--- config.mk ---
export PLATFORM = ihp-sg13g2
export DESIGN_NAME = width_128to24
export DESIGN_NICKNAME = d
export VERILOG_FILES = /design/src/rtl/width_128to24.sv
export SDC_FILE = /design/constraint.sdc
export NUM_CORES = 1
export LEC_CHECK = 0
export ABC_AREA = 0
export BUFFER_PORTS_ARGS = -buffer_cell sg13g2_buf_2
export CAP_MARGIN = 20
export CORE_ASPECT_RATIO = 0.5
export CORE_MARGIN = 30
export CORE_UTILIZATION = 50
export DETAILED_ROUTE_END_ITERATION = 10
export GPL_TIMING_DRIVEN = 0
export HOLD_SLACK_MARGIN = 0.03
export PLACE_DENSITY = 0.8
export SYNTH_ARGS = -nofsm -noshare
export SYNTH_HDL_FRONTEND = slang
export SYNTH_SLANG_ARGS = --single-unit
--- constraint.sdc ---
create_clock -name clk -period 2.6 [get_ports clk]
set_input_delay 0.65 -clock clk [delete_from_list [all_inputs] [get_ports clk]]
set_output_delay 0.65 -clock clk [all_outputs]
set_load 0.05 [all_outputs]
--- src/rtl/width_128to24.sv ---
// width_128to24: unpacks 128-bit words into 24-bit samples, MSB-first, via a 151-bit residue buffer.
// Optional WIDTH_128TO24_FLUSH_EN adds a synchronous flush input that drops any residue.
module width_128to24 (
    input  logic         clk,
    input  logic         rst_n,
    input  logic         valid_in,
    input  logic [127:0] data_in,
    output logic         ready_in,
    output logic         valid_out,
    output logic [23:0]  data_out,
    input  logic         ready_out
`ifdef WIDTH_128TO24_FLUSH_EN
    ,
    input  logic         flush
`endif
);

    logic [150:0] buf_q;
    logic [150:0] buf_d;
    logic [150:0] buf_shifted;
    logic [150:0] word_placed;
    logic [7:0]   cnt_q;
    logic [7:0]   cnt_d;
    logic [7:0]   cnt_popped;
    logic         flush_active;
    logic         has_sample;
    logic         fire_in;
    logic         fire_out;

`ifdef WIDTH_128TO24_FLUSH_EN
    assign flush_active = flush;
`else
    assign flush_active = 1'b0;
`endif

    assign has_sample = (cnt_q >= 8'd24);
    assign valid_out  = has_sample && !flush_active;
    assign data_out   = buf_q[150:127];
    assign fire_out   = valid_out && ready_out;

    // A word is only accepted if it fits once the current sample (if any) leaves.
    assign ready_in = !flush_active &&
                      ((cnt_q < 8'd24) || ((cnt_q < 8'd48) && fire_out));
    assign fire_in  = valid_in && ready_in;

    always_comb begin
        cnt_popped  = fire_out ? (cnt_q - 8'd24) : cnt_q;
        buf_shifted = fire_out ? {buf_q[126:0], 24'd0} : buf_q;
        // Land the new word directly below the surviving residue bits.
        word_placed = {data_in, 23'd0} >> cnt_popped;
        buf_d       = buf_shifted;
        cnt_d       = cnt_popped;
        if (flush_active) begin
            buf_d = '0;
            cnt_d = '0;
        end else if (fire_in) begin
            buf_d = buf_shifted | word_placed;
            cnt_d = cnt_popped + 8'd128;
        end
    end

    always_ff @(posedge clk or negedge rst_n) begin
        if (!rst_n) begin
            buf_q <= '0;
            cnt_q <= '0;
        end else begin
            buf_q <= buf_d;
            cnt_q <= cnt_d;
        end
    end

endmodule
--- ihp-sg13g2_excerpts/config.mk ---
# Some lines of ihp-sg13g2/config.mk
# The design's config.mk overrides what is set with ?=.
export DONT_USE_CELLS += \
sg13g2_lgcp_1 \
sg13g2_sighold \
sg13g2_slgcp_1 \
sg13g2_dfrbp_2
export MIN_ROUTING_LAYER    ?= Metal2
export MAX_ROUTING_LAYER    ?= Metal5
--- ihp-sg13g2_excerpts/tech.lef ---
# Some lines of ihp-sg13g2/lef/sg13g2_tech.lef
LAYER Metal2
  TYPE ROUTING ;
  DIRECTION VERTICAL ;
  PITCH 0.48 ;
  WIDTH 0.20 ;
END Metal2
LAYER Metal3
  TYPE ROUTING ;
  DIRECTION HORIZONTAL ;
  PITCH 0.42 ;
  WIDTH 0.20 ;
END Metal3
LAYER Metal4
  TYPE ROUTING ;
  DIRECTION VERTICAL ;
  PITCH 0.48 ;
  WIDTH 0.20 ;
END Metal4
LAYER Metal5
  TYPE ROUTING ;
  DIRECTION HORIZONTAL ;
  PITCH 0.42 ;
  WIDTH 0.20 ;
END Metal5
# Some lines of ihp-sg13g2/lef/sg13g2_stdcell.lef
SITE CoreSite
  CLASS CORE ;
  SIZE 0.48 BY 3.78 ;
END CoreSite
--- ihp-sg13g2_excerpts/setRC.tcl ---
# Some lines of ihp-sg13g2/setRC.tcl
# kohm/um and pF/um, for estimates until the routed wires are extracted.
set_layer_rc -layer Metal2 -resistance 2.53519E-03 -capacitance 1.69121E-04
set_layer_rc -layer Metal3 -resistance 1.54329E-03 -capacitance 1.82832E-04
set_layer_rc -layer Metal4 -resistance 6.31424E-04 -capacitance 1.66454E-04
set_layer_rc -layer Metal5 -resistance 6.84051E-04 -capacitance 8.57431E-05
set_wire_rc -signal -resistance 2.07259E-03 -capacitance 1.73072E-04
set_wire_rc -clock -resistance 2.48603E-03 -capacitance 1.44812E-04
--- ihp-sg13g2_excerpts/cells.lib ---
/* Excerpt of the cell library that the flow read, with its values unchanged. Cells: for some kinds
   of gate, the type with the most instances after synthesis of run 1. Some cells of the worst setup
   path after synthesis of run 1 are included. Some of that path's arcs have their delay table, with
   only the index points near the path's slews and loads. Where several tables fit an arc's edges,
   the slowest sets its delay; tables that set no delay on this path are left out. Everything else
   is left out. */
/* ihp-sg13g2/lib/sg13g2_stdcell_typ_1p20V_25C.lib */
library (sg13g2_stdcell_typ_1p20V_25C) {
  delay_model : table_lookup;
  capacitive_load_unit (1,pf);
  leakage_power_unit : "1pW";
  time_unit : "1ns";
  voltage_unit : "1V";
  input_threshold_pct_fall : 50;
  input_threshold_pct_rise : 50;
  nom_temperature : 25;
  nom_voltage : 1.2;
  output_threshold_pct_fall : 50;
  output_threshold_pct_rise : 50;
  slew_lower_threshold_pct_fall : 20;
  slew_lower_threshold_pct_rise : 20;
  slew_upper_threshold_pct_fall : 80;
  slew_upper_threshold_pct_rise : 80;
  operating_conditions (sg13g2_stdcell_typ_1p20V_25C) {
    process : 1;
    temperature : 25;
    voltage : 1.2;
  }
  lu_table_template (TIMING_DELAY_7x7ds1) {
    variable_1 : input_net_transition;
    variable_2 : total_output_net_capacitance;
  }
  cell (sg13g2_a21o_1) {
    area : 12.7008;
    pin (X) {
      direction : "output";
      function : "((A1*A2)+B1)";
      timing () {
        related_pin : "A2";
        timing_sense : positive_unate;
        timing_type : combinational;
        when : "!B1";
        cell_rise (TIMING_DELAY_7x7ds1) {
          index_1 ("0.0186, 0.0966, 0.174");
          index_2 ("0.001, 0.0234");
          values ( \
            "0.0846909, 0.155278", \
            "0.117911, 0.188922", \
            "0.142171, 0.214277" \
          );
        }
      }
    }
    pin (A1) {
      direction : "input";
      capacitance : 0.00271758;
    }
    pin (A2) {
      direction : "input";
      capacitance : 0.00280734;
    }
    pin (B1) {
      direction : "input";
      capacitance : 0.00263163;
    }
  }
  cell (sg13g2_and3_1) {
    area : 12.7008;
    pin (X) {
      direction : "output";
      function : "(A*B*C)";
      timing () {
        related_pin : "B";
        timing_sense : positive_unate;
        timing_type : combinational;
        cell_rise (TIMING_DELAY_7x7ds1) {
          index_1 ("0.0186, 0.0966, 0.174");
          index_2 ("0.039, 0.0648, 0.108");
          values ( \
            "0.218677, 0.290269, 0.409874", \
            "0.250111, 0.321909, 0.441341", \
            "0.27465, 0.346648, 0.466386" \
          );
        }
      }
    }
    pin (A) {
      direction : "input";
      capacitance : 0.00253572;
    }
    pin (B) {
      direction : "input";
      capacitance : 0.00251441;
    }
    pin (C) {
      direction : "input";
      capacitance : 0.00252248;
    }
  }
  cell (sg13g2_buf_1) {
    area : 7.2576;
    cell_leakage_power : 110.317;
    pin (X) {
      direction : "output";
      function : "A";
    }
    pin (A) {
      direction : "input";
      capacitance : 0.00226339;
    }
  }
  cell (sg13g2_buf_4) {
    area : 14.5152;
    pin (X) {
      direction : "output";
      function : "A";
      timing () {
        related_pin : "A";
        timing_sense : positive_unate;
        timing_type : combinational;
        cell_rise (TIMING_DELAY_7x7ds1) {
          index_1 ("0.0186, 0.0966, 0.174");
          index_2 ("0.001, 0.0936");
          values ( \
            "0.0708627, 0.146472", \
            "0.112562, 0.189354", \
            "0.142069, 0.221334" \
          );
        }
      }
    }
    pin (A) {
      direction : "input";
      capacitance : 0.00370215;
    }
  }
  cell (sg13g2_dfrbpq_1) {
    area : 48.9888;
    cell_leakage_power : 510.516;
    pin (Q) {
      direction : "output";
      function : "IQ";
    }
    pin (CLK) {
      direction : "input";
      capacitance : 0.00276968;
    }
    pin (D) {
      direction : "input";
      capacitance : 0.00141962;
    }
    pin (RESET_B) {
      direction : "input";
      capacitance : 0.00508666;
    }
    ff (IQ,IQN) {
      clear : "RESET_B'";
      clocked_on : "CLK";
      next_state : "D";
    }
  }
  cell (sg13g2_mux2_1) {
    area : 18.144;
    cell_leakage_power : 246.339;
    pin (X) {
      direction : "output";
      function : "(!S*A0)+(S*A1)";
    }
    pin (A0) {
      direction : "input";
      capacitance : 0.00278055;
    }
    pin (A1) {
      direction : "input";
      capacitance : 0.00288461;
    }
    pin (S) {
      direction : "input";
      capacitance : 0.00505031;
    }
  }
  cell (sg13g2_nand2b_1) {
    area : 9.072;
    pin (Y) {
      direction : "output";
      function : "!(!A_N*B)";
      timing () {
        related_pin : "A_N";
        timing_sense : positive_unate;
        timing_type : combinational;
        cell_rise (TIMING_DELAY_7x7ds1) {
          index_1 ("0.0186, 0.0966");
          index_2 ("0.001, 0.0234");
          values ( \
            "0.0520899, 0.117563", \
            "0.0854411, 0.151485" \
          );
        }
      }
    }
    pin (A_N) {
      direction : "input";
      capacitance : 0.00224218;
    }
    pin (B) {
      direction : "input";
      capacitance : 0.00302537;
    }
  }
  cell (sg13g2_nor2_1) {
    area : 7.2576;
    cell_leakage_power : 82.9235;
    pin (Y) {
      direction : "output";
      function : "!(A+B)";
    }
    pin (A) {
      direction : "input";
      capacitance : 0.00304068;
    }
    pin (B) {
      direction : "input";
      capacitance : 0.00291906;
    }
  }
  cell (sg13g2_o21ai_1) {
    area : 9.072;
    cell_leakage_power : 126.64;
    pin (Y) {
      direction : "output";
      function : "!((A1+A2)*B1)";
    }
    pin (A1) {
      direction : "input";
      capacitance : 0.00337155;
    }
    pin (A2) {
      direction : "input";
      capacitance : 0.0033406;
    }
    pin (B1) {
      direction : "input";
      capacitance : 0.00320963;
    }
  }
}
* Use of the excerpt's cells after synthesis of run 1
** Cells by type
- o21ai_1 :: number 213, area 1932.3 um^2
- nor2_1 :: number 195, area 1415.2 um^2
- dfrbpq_1 :: number 156, area 7642.3 um^2
- mux2_1 :: number 146, area 2649.0 um^2
- buf_1 :: number 111, area 805.6 um^2
- nand2b_1 :: number 51, area 462.7 um^2
- a21o_1 :: number 25, area 317.5 um^2
- buf_4 :: number 13, area 188.7 um^2
- and3_1 :: number 4, area 50.8 um^2
- types not in the excerpt (21) :: number 526, area 5174.9 um^2
- all cells :: number 1440, area 20639.0 um^2

* Cell delays on the worst setup path before layout of run 1
OpenSTA, ideal clock, no wires.
** Launch
- Path type :: input port to output port
- Input arrival :: 0.6500 ns
** Arcs
- buf_2 :: pins A -> X, transitions rise -> rise, slew at the input 0.0000 ns, load capacitance 0.0151 pF, arc delay 0.0687 ns
- buf_4 :: pins A -> X, transitions rise -> rise, slew at the input 0.0417 ns, load capacitance 0.0281 pF, arc delay 0.1054 ns
- nand2b_1 :: pins A_N -> Y, transitions rise -> rise, slew at the input 0.0456 ns, load capacitance 0.0090 pF, arc delay 0.0872 ns
- a21o_1 :: pins A2 -> X, transitions rise -> rise, slew at the input 0.0535 ns, load capacitance 0.0057 pF, arc delay 0.1144 ns
- and3_1 :: pins B -> X, transitions rise -> rise, slew at the input 0.0398 ns, load capacitance 0.0500 pF, arc delay 0.2578 ns
** At the end point
- Arrival :: 1.2835 ns
- Required time :: 1.9500 ns
- Setup slack :: 0.6665 ns

==> impl_results.md, run 1 <==
* Drt drc at 0
* Register area at 0.00764 mm^2
* RSZ-0062 raised after global routing: false
* Mapped Cells at 1440
* CTS buffer count at 49
* I/O pin count at between 150 and 200
* CP required at approximately 2.8 ns
* H-tree Lvls at 5
* Outcome: finished with violations
* Share of post-route cells with drive strength above 1 at 14.8%
* Failing checks: max-fanout violations
* HPWL Detailed at between 50000 and 60000 um
* Routability Congestion at ~0.6
* Final nets at approximately 1900
* Starting Density at 51.4%
* VDD IR max at between 7 and 8 mV
* Worst Skew at 0.0155 ns
* Die Wd at 347 um
* Multi-input logic area at 0.0113 mm^2
* Iter 0 DRT Violations at between 1500 and 2000
* Critical path type: register to register
* Vias in the first global route at 12700
* Largest cells by area after synthesis: dfrbpq_1, mux2_1, o21ai_1
* Post-route cell area at 0.0252 mm^2
* Final hold violations at 0
* Total number of vias at about 13000
* Syn Area/Cell at 14.3 um^2
* Hold buffer count at CTS at 0
* Max_cap viols at 0
* Clock transition at the registers of the reported paths at about 0.020 ns
* DP Area at 0.0229 mm^2
* Max_slew headroom at just over 80%
* Seq/Total Area, Yosys at 37.0%
* Routed wire per std cell at around 42 um
* I/O Buffers at 140
* Fin. max-slew vios at 0
* Die H at 204 um
* Pins over their fanout limit at 1
* CP Launch Type: register
* First-pass GRT wire length at 105000 um
* Slew @ Worst Pin at 0.422 ns
* Drt via density at roughly 7.5
* Clk Latency, worst-skew pair at 0.30 ns
* Final Cycle Share at 97.9%
* Cell area after synthesis at approximately 0.021 mm^2
* Crit path DAT at 2.70 ns
* Fill cell count at 2033
* PwrDens at 634 mW/mm^2
* CTS sink count at 156
* Critical Path Fanout Max at 8
* Core area at 0.0401 mm^2
* Seq cells post-synth at 156
* Cell Rows at 37
* Worst min-delay path class: register to register
* Root buf cell: buf_16
* P&R area growth vs syn at 22.1%
* Crit end category: register
* Post-synth top area share at 37.0%
* Yosys top cell by area: dfrbpq_1
* Tot GR Track Use at 13.3%
* Routed Wire Length at 74800 um
* GR Overflow Total at 0
* Endpoints failing setup at 0
* Post-synthesis cell type count at 30
* CTS tree: built
* Syn Nets at 1572
* Diode count at 0
* DR pass1 iterations at 5
* Leakage Power at 1.12 uW
* Die ar. at 0.0707 mm^2
* Final core utilization at 62.8%
* Initial antenna violation count at 0
* Final Critical Period at 2.54 ns
* Largest net degree at the start of global routing at 17
* Warnings, synthesis at 1
* Peak Freq at slightly below 400 MHz
* Longest Clk Path Bufs at 3
* Tap cells at 0
* Hold Slack at roughly 0.27 ns
* Post-route ant nets at 0
==> where the power goes <==
part | switching (uW) | total, uW | internal (uW)
logic | 4290 | 7010 | 2720
clock network | 1060 | 3790 | 2730
registers | 458 | 5180 | 4720
==> registers in the layout, summed over array words and instances (netlist names) <==
signal / cells
buf_q: 151
cnt_q: 5
==> timing repair <==
item	4_1_cts	5_1_grt
setup endpoints to repair	53	61
hold endpoints to repair	0	0
pin swaps	0	1
resized for setup	5	6
setup buffers	0	2
==> per-stage QoR <==
step	power [uW]	std cells	TNS [ns]	worst slack [ns]
6_report	16000	1775	0	0.0554
5_1_grt	16400	1775	0	0.0298
4_1_cts	15600	1773	0	0.0184
3_5_place_dp	11800	1720	-31.63	-0.694
3_3_place_gp	11200	1580	-40.41	-0.352
2_1_floorplan	9340	1440	0	0.667
==> cell families (layout without fill, tap and decap cells) <==
family,after synthesis,after routing,share of synthesized area (%)
and+or+nand+nor,568,568,22.8
AOI/OAI and AO/OA,380,380,19.3
buffers and inverters,190,525,8.07
DFF,156,156,37.0
muxes,146,146,12.8
==> synth_stat cells <==
cell and count:
a21o_1 25, a21oi_1 33, a221oi_1 67, a22oi_1 42, and2_1 77, and3_1 4
buf_1 111, buf_16 1, buf_2 39, buf_4 13, buf_8 7, dfrbpq_1 156
inv_1 17, inv_2 2, mux2_1 146, nand2_1 108, nand2b_1 51, nand3_1 48
nand3b_1 7, nand4_1 11, nor2_1 195, nor2_2 1, nor2b_1 17, nor3_1 32
nor3_2 1, nor4_1 6, o21ai_1 213, or2_1 5, or3_1 3, or4_1 2
==> worst paths after layout <==
| kind | startpoint | endpoint | slack [ns] | depth (start not counted) |
|---|---|---|---|---|
| worst min register to register | buf_q[2] | buf_q[2] | 0.27 | 1 |
| worst min-delay path | buf_q[2] | buf_q[2] | 0.27 | 1 |
| min in group asynchronous | rst_n | buf_q[97] | 1.01 | 3 |
| worst max register to register | cnt_q[6] | buf_q[55] | 0.06 | 16 |
| max in group asynchronous | rst_n | buf_q[23] | 0.83 | 6 |
| worst max-delay path | cnt_q[6] | buf_q[55] | 0.06 | 16 |
==> final cells by class <==
class / count / area share [%]
Clock buffer: 49 / 8.82
Multi-Input combinational cell: 1094 / 45.0
Timing Repair Buffer: 282 / 9.22
Clock inverter: 4 / 0.0864
Sequential cell: 156 / 30.3
Inverter: 19 / 0.425
Buffer: 171 / 6.18
==> metal layers <==
metal | part of all wire [%] | routed length, um | up-vias | track usage (%)
Metal5 | 3.0 | 2230 | - | 0.822
Metal4 | 12 | 9200 | 163 | 1.73
Metal3 | 44 | 33100 | 1345 | 22.1
Metal2 | 40 | 30200 | 6008 | 29.6
Metal1 | - | - | 5851 | -
==> placed cells by master (no fill, tap or decap) <==
master	count
a21o_1	25
dfrbpq_1	156
nand2_1	108
nor3_2	1
nand4_1	11
inv_1	21
o21ai_1	213
a22oi_1	42
nor3_1	32
buf_2	188
buf_4	14
nor2_1	195
mux2_1	146
nand3_1	48
nand2b_1	51
or2_1	5
and3_1	4
inv_2	2
buf_8	7
buf_1	243
nand3b_1	7
nor2_2	1
nor2b_1	17
or4_1	2
or3_1	3
buf_16	50
nor4_1	6
and2_1	77
a21oi_1	33
a221oi_1	67
==> worst max-delay path: stages (launching register included) <==
cell and delay [ns]:
dfrbpq_1 0.20, buf_4 0.09, buf_1 0.14, or4_1 0.23, buf_2 0.13, nand2_1 0.06
o21ai_1 0.06, buf_4 0.11, buf_2 0.14, inv_2 0.05, buf_8 0.08, buf_2 0.16
buf_8 0.13, buf_2 0.21, mux2_1 0.21, a221oi_1 0.31, nand2_1 0.10
No activity file was read; power rests on OpenSTA's default activity.
==> run 2: changes to the inputs <==
--- a/config.mk
+++ b/config.mk
@@ -9,12 +9,11 @@
 export BUFFER_PORTS_ARGS = -buffer_cell sg13g2_buf_2
 export CAP_MARGIN = 20
 export CORE_ASPECT_RATIO = 0.5
-export CORE_MARGIN = 30
-export CORE_UTILIZATION = 50
+export CORE_UTILIZATION = 60
 export DETAILED_ROUTE_END_ITERATION = 10
 export GPL_TIMING_DRIVEN = 0
 export HOLD_SLACK_MARGIN = 0.03
-export PLACE_DENSITY = 0.8
+export PLACE_DENSITY = 0.92
 export SYNTH_ARGS = -nofsm -noshare
 export SYNTH_HDL_FRONTEND = slang
 export SYNTH_SLANG_ARGS = --single-unit
==> run 2 against run 1 <==
Against the previous run:
- the flow still finishes with violations (max-fanout violations)
- core utilization rose by 10 points
- non-clock buffer count fell by 1
- sequential share of layout area rose by 0.90 points
- routed wire length rose by 6.3%
- highest routed layer unchanged
==> impl_results.md, run 2 (synthesized netlist as in run 1, its figures left out) <==
* Outcome: finished with violations (unchanged)
* Failing checks: max-fanout violations (unchanged)
* VDD IR max at 19.2 mV (was 7.78 mV)
* Total number of vias at 14800 (was 13400)
* Routability Congestion at 0.613 (was 0.584)
* R2r setup slk at 0.03 ns (was 0.06 ns)
* CTS tree: built (unchanged)
* Max_cap viols at 0 (unchanged)
* Tot GR Track Use at 20.5% (was 13.3%)
* First-pass GRT wire length at 114000 um (was 105000 um)
* Largest registers: buf_q: 151 flops, cnt_q: 5 flops (unchanged)
* Reg2Reg Depth at 18 (was 16)
* Final Cycle Share at 98.9% (was 97.9%)
* Share of post-route cells with drive strength above 1 at 14.8% (about the same)
* Largest register FFs at 151 (unchanged)
* Diode count at 0 (unchanged)
* PwrDens at 624 mW/mm^2 (was 634 mW/mm^2)
* CP required at 2.83 ns (was 2.76 ns)
* CTS buffer count at 49 (unchanged)
* Fill cell count at 1339 (was 2033)
* Die ar. at 0.0494 mm^2 (was 0.0707 mm^2)
* Core area at 0.0336 mm^2 (was 0.0401 mm^2)
* Commonest non-fill, non-tap cell in the layout: buf_1 (unchanged)
* Worst min-delay path class: register to register (unchanged)
* Reg-to-Reg Start: cnt_q[6] (unchanged)
* CTS sink count at 156 (unchanged)
* Post CTS Setup Buffer Count at 0 (unchanged)
* Die H at 166 um (was 204 um)
* Cell Rows at 34 (was 37)
* Metal3 wire len at 30500 um (was 33100 um)
* Hold Crit Depth at 1 (unchanged)
* WL Metal4 at 16300 um (was 9200 um)
* Post-CTS Resized at 3 (was 5)
* HPWL Detailed at 58000 um (was 59500 um)
* Critical path type: register to register (unchanged)
* Initial antenna violation count at 0 (unchanged)
* Most frequent cells in the layout: buf_1, o21ai_1, nor2_1 (unchanged)
* Worst Skew at 0.00902 ns (was 0.0155 ns)
* Multi-input logic area at 0.0113 mm^2 (unchanged)
* I/O pin count at 158 (unchanged)
* Routed Wire Length at 79500 um (was 74800 um)
* Crit path DAT at 2.80 ns (was 2.70 ns)
* Final hold violations at 0 (unchanged)
* Reg-to-reg critical path endpoint: buf_q[125] (was buf_q[55])
* Hold Slack at 0.281 ns (was 0.268 ns)
* Final nets at 1904 (was 1905)
* Starting Density at 61.4% (was 51.4%)
* Post-route ant nets at 0 (unchanged)
* CP Launch Type: register (unchanged)
* Hold buffer count at CTS at 0 (unchanged)
* Die Wd at 297 um (was 347 um)
* Endpoints failing setup at 0 (unchanged)
* DP Area at 0.0229 mm^2 (about the same)
* Pins over their fanout limit at 1 (unchanged)
* H-tree Lvls at 5 (unchanged)
* Largest Register: buf_q (unchanged)
* Final Critical Period at 2.57 ns (was 2.54 ns)
* Peak Freq at 389 MHz (was 393 MHz)
* Leakage Power at 0.787 uW (was 1.12 uW)
* Setup WS post-layout at 0.0291 ns (was 0.0554 ns)
* GR Overflow Total at 0 (unchanged)
* Register area at 0.00764 mm^2 (unchanged)
* Setup total negative slack at 0 ns (unchanged)
* I/O Buffers at 140 (unchanged)
* Longest Clk Path Bufs at 3 (unchanged)
* RSZ-0062 raised after global routing: false (unchanged)
* HP Start: buf_q[4] (was buf_q[2])
* Crit end category: register (unchanged)
* Post-Place Setup Slack at -0.653 ns (was -0.694 ns)
* Metal2 wire length at 27800 um (was 30200 um)
* Tap cells at 0 (unchanged)
* Drt via density at 8.33 (was 7.53)
* Drt drc at 0 (unchanged)
* Root buf cell: buf_8 (was buf_16)
* Routed wire per std cell at 44.8 um (was 42.1 um)
* Iter 0 DRT Violations at 2690 (was 1686)
* Largest net degree at the start of global routing at 17 (unchanged)
* Clock transition at the registers of the reported paths at 0.03 ns (was 0.02 ns)
* Post-route cell area at 0.0245 mm^2 (was 0.0252 mm^2)
* Max_slew headroom at 81.4% (was 83.2%)
* Fin. max-slew vios at 0 (unchanged)
* Critical Path Fanout Max at 8 (unchanged)
* Hold Crit Endpoint: buf_q[4] (was buf_q[2])
* DR pass1 iterations at 5 (unchanged)
* Clk Latency, worst-skew pair at 0.38 ns (was 0.30 ns)
* Vias in the first global route at 13700 (was 12700)
* P&R area growth vs syn at 18.6% (was 22.1%)
* Slew @ Worst Pin at 0.467 ns (was 0.422 ns)
==> run 2: cell count changes in the layout (fill, tap and decap cells not counted) <==
cell	before	now
buf_1	243	242
buf_16	50	17
buf_8	7	40
==> run 2: area by class of cell <==
type	count	share of cell area, %
plain buffers	171	6.37
clock buffers	49	6.14
clock inverters	4	0.0889
inverters	19	0.437
multi-input cells	1094	46.3
flip-flops and latches	156	31.2
repair buffers	281	9.46
==> run 2: power breakdown <==
part | internal (uW) | switching (uW) | total (uW)
Clock | 1830 | 955 | 2790
Combinational | 2720 | 4540 | 7270
Sequential | 4710 | 502 | 5220
==> run 2: worst max-delay path, stage by stage, from the launching register on <==
cell and delay [ns]:
dfrbpq_1 0.18, buf_4 0.09, buf_1 0.14, or4_1 0.23, buf_2 0.13, nand2_1 0.06, o21ai_1 0.06, buf_4 0.10
buf_1 0.17, inv_2 0.07, buf_8 0.08, buf_2 0.18, buf_16 0.13, buf_4 0.15, buf_4 0.14, buf_2 0.18
and2_1 0.14, a21oi_1 0.05, o21ai_1 0.12
==> run 2: worst max-delay path by stage <==
stage | cells past startpoint | end | startpoint | slack [ns]
after floorplan | 5 | ready_in | ready_out | 0.67
after CTS | 16 | buf_q[38] | cnt_q[6] | 0.001
after global routing | 17 | buf_q[92] | cnt_q[6] | 0.02
after detailed placement | 16 | buf_q[92] | ready_out | -0.65
final | 18 | buf_q[125] | cnt_q[6] | 0.03
after global placement | 1 | buf_q[19] | rst_n | -0.24
==> run 2: per-stage QoR <==
stage	utilization, %	power, uW	std cells
3_5_place_dp	68.2	11800	1721
5_1_grt	72.8	15600	1774
6_report	72.8	15300	1774
2_1_floorplan	-	9340	1440
4_1_cts	72.8	14800	1774
3_3_place_gp	65.2	11000	1580
==> run 2: per-layer routing <==
metal   share of wire, %  GRT usage (%)
Metal5               6.1           2.66
Metal2                35           44.6
Metal3                38           29.5
Metal4                21           7.65
==> run 3: changes to the inputs <==
--- a/config.mk
+++ b/config.mk
@@ -13,7 +13,7 @@
 export DETAILED_ROUTE_END_ITERATION = 10
 export GPL_TIMING_DRIVEN = 0
 export HOLD_SLACK_MARGIN = 0.03
-export PLACE_DENSITY = 0.92
+export PLACE_DENSITY = 0.83
 export SYNTH_ARGS = -nofsm -noshare
 export SYNTH_HDL_FRONTEND = slang
 export SYNTH_SLANG_ARGS = --single-unit
==> run 3 against run 2 <==
Against the previous run:
- the flow still finishes with violations (max-fanout violations)
- maximum frequency rose by 1.5%
- final area is essentially flat
- register-to-register slack improved by 0.04 ns
- critical path type unchanged
- routed wire length decreased by 7.2%
- cell count unchanged
- combinational power is 3.2% lower
- clock power down 3%
- die area stayed put
- highest routed layer unchanged
==> impl_results.md, run 3 (synthesized netlist as in run 1, its figures left out) <==
* Starting Density at 61.4% (unchanged)
* Failing checks: max-fanout violations (unchanged)
* Diode count at 0 (unchanged)
* Post-route ant nets at 0 (unchanged)
* Peak Freq at 395 MHz (was 389 MHz)
* Worst min-delay path class: register to register (unchanged)
* Crit path DAT at 2.76 ns (was 2.80 ns)
* CP max stage cell: buf_1 (was or4_1)
* First-pass GRT wire length at 106000 um (was 114000 um)
* Largest register FFs at 151 (unchanged)
* HPWL Detailed at 58900 um (was 58000 um)
* Hold Slack at 0.272 ns (was 0.281 ns)
* CP required at 2.83 ns (about the same)
* Max_slew headroom at 82.3% (was 81.4%)
* Crit end category: register (unchanged)
* GR Overflow Total at 0 (unchanged)
* Clock transition at the registers of the reported paths at 0.03 ns (about the same)
* Largest net degree at the start of global routing at 17 (unchanged)
* CTS tree: built (unchanged)
* I/O pin count at 158 (unchanged)
* Drt via density at 7.75 (was 8.33)
* Final Cycle Share at 97.4% (was 98.9%)
* Largest registers: buf_q: 151 flops, cnt_q: 5 flops (unchanged)
* Initial antenna violation count at 0 (unchanged)
* Tap cells at 0 (unchanged)
* Core area at 0.0336 mm^2 (unchanged)
* Drt drc at 0 (unchanged)
* Metal3 wire len at 31700 um (was 30500 um)
* I/O Buffers at 140 (unchanged)
* DR pass1 iterations at 5 (unchanged)
* Metal2 wire length at 27900 um (was 27800 um)
* Vias in the first global route at 13000 (was 13700)
* Die Wd at 297 um (unchanged)
* Pins over their fanout limit at 1 (unchanged)
* PwrDens at 611 mW/mm^2 (was 624 mW/mm^2)
* Final core utilization at 72.8% (about the same)
* Tot GR Track Use at 19.2% (was 20.5%)
* Final nets at 1904 (unchanged)
* DR top layer: Metal5 (unchanged)
* CTS sink count at 156 (unchanged)
* Outcome: finished with violations (unchanged)
* Routed Wire Length at 73800 um (was 79500 um)
* Hold buffer count at CTS at 0 (unchanged)
* Root buf cell: buf_8 (unchanged)
* CP peak stage delay at 0.28 ns (was 0.23 ns)
* Largest Register: buf_q (unchanged)
* Routed wire per std cell at 41.6 um (was 44.8 um)
* Fin. max-slew vios at 0 (unchanged)
* Slew @ Worst Pin at 0.444 ns (was 0.467 ns)
* Clk Latency, worst-skew pair at 0.38 ns (about the same)
* WL Metal4 at 10000 um (was 16300 um)
* Leakage Power at 0.754 uW (was 0.787 uW)
* Worst Skew at 0.0130 ns (was 0.00902 ns)
* Final hold violations at 0 (unchanged)
* Worst path cell trace: buf_2 -> buf_4 -> buf_1 -> nand2_1 -> buf_2 -> buf_1 -> a21oi_1 -> buf_4 -> buf_1 -> buf_4 -> buf_2 -> buf_1 -> buf_1 -> nor2_1 -> o21ai_1 (was buf_4 -> buf_1 -> or4_1 -> buf_2 -> nand2_1 -> o21ai_1 -> buf_4 -> buf_1 -> inv_2 -> buf_8 -> buf_2 -> buf_16 -> buf_4 -> buf_4 -> buf_2 -> and2_1 -> a21oi_1 -> o21ai_1)
* Final Critical Period at 2.53 ns (was 2.57 ns)
* CP Launch Type: register (unchanged)
* Most frequent cells in the layout: buf_1, o21ai_1, nor2_1 (unchanged)
* Die H at 166 um (unchanged)
* Post CTS Setup Buffer Count at 0 (unchanged)
* CTS buffer count at 49 (unchanged)
* Cell Rows at 34 (unchanged)
* Total number of vias at 13700 (was 14800)
* Die ar. at 0.0494 mm^2 (unchanged)
* Routability Congestion at 0.588 (was 0.613)
* VDD IR max at 21.1 mV (was 19.2 mV)
* Max_cap viols at 0 (unchanged)
* Endpoints failing setup at 0 (unchanged)
* H-tree Lvls at 5 (unchanged)
* P&R area growth vs syn at 18.6% (about the same)
* Share of post-route cells with drive strength above 1 at 14.6% (was 14.8%)
* Iter 0 DRT Violations at 1822 (was 2690)
* CP most frequent cell: buf_1 (was buf_4)
* Longest Clk Path Bufs at 3 (unchanged)
* Critical Path Fanout Max at 8 (unchanged)
* Commonest non-fill, non-tap cell in the layout: buf_1 (unchanged)
* RSZ-0062 raised after global routing: false (unchanged)
* Critical path type: register to register (unchanged)
## run 3: changes by cell type in the layout (fill, tap and decap cells not counted)
cell,change
buf_1,+4
buf_2,-4
## run 3: routing by layer
layer,global-route usage (%),vias up
Metal1,-,5839
Metal2,41.4,6165
Metal3,30.7,1501
Metal4,3.35,239
Metal5,2.60,-
## run 3: cell type report
| cell class | count | area (um^2) |
|---|---|---|
| Sequential cell | 156 | 7640 |
| Inverter | 19 | 107 |
| Buffer | 171 | 1560 |
| Timing Repair Buffer | 281 | 2310 |
| Clock buffer | 49 | 1500 |
| Clock inverter | 4 | 21.8 |
| Fill cell | 1516 | 9140 |
| Multi-Input combinational cell | 1094 | 11300 |
## run 3: critical path: cells and delay by family, from the launching register on
| kind | cells | cell delay [ns] |
|---|---|---|
| AOI/OAI and AO/OA | 2 | 0.25 |
| and+or+nand+nor | 2 | 0.18 |
| buffers and inverters | 11 | 1.79 |
| DFF | 1 | 0.17 |
## run 3: final timing paths
path | slack [ns] | start | cells after the start | endpoint
worst min-delay path | 0.27 | buf_q[5] | 1 | buf_q[5]
max in group asynchronous | 0.79 | rst_n | 7 | buf_q[144]
worst max-delay path | 0.07 | cnt_q[3] | 15 | buf_q[48]
min in group asynchronous | 0.87 | rst_n | 3 | cnt_q[4]
worst min register to register | 0.27 | buf_q[5] | 1 | buf_q[5]
worst max register to register | 0.07 | cnt_q[3] | 15 | buf_q[48]
## run 3: repair_timing
item	4_1_cts	5_1_grt
setup endpoints to repair	30	45
pin swaps	0	0
gates resized for setup	3	4
## run 3: power breakdown
| part | total [uW] | switching, uW | internal (uW) |
|---|---|---|---|
| logic | 7040 | 4320 | 2720 |
| registers | 5190 | 476 | 4710 |
| clock network | 2720 | 895 | 1830 |
| total | 15000 | 5690 | 9260 |
## run 3: stage by stage
stage	setup TNS (ns)	cell area (um^2)	setup slack (ns)	power [uW]	instances
final	0	24500	0.0677	15000	1774
after global routing	0	24500	0.00646	15400	1774
after CTS	0	24500	0.0362	14500	1774
after detailed placement	-27.67	22900	-0.695	11800	1721
after global placement	-27.10	21900	-0.267	11100	1580
after floorplan	0	20600	0.667	9340	1440
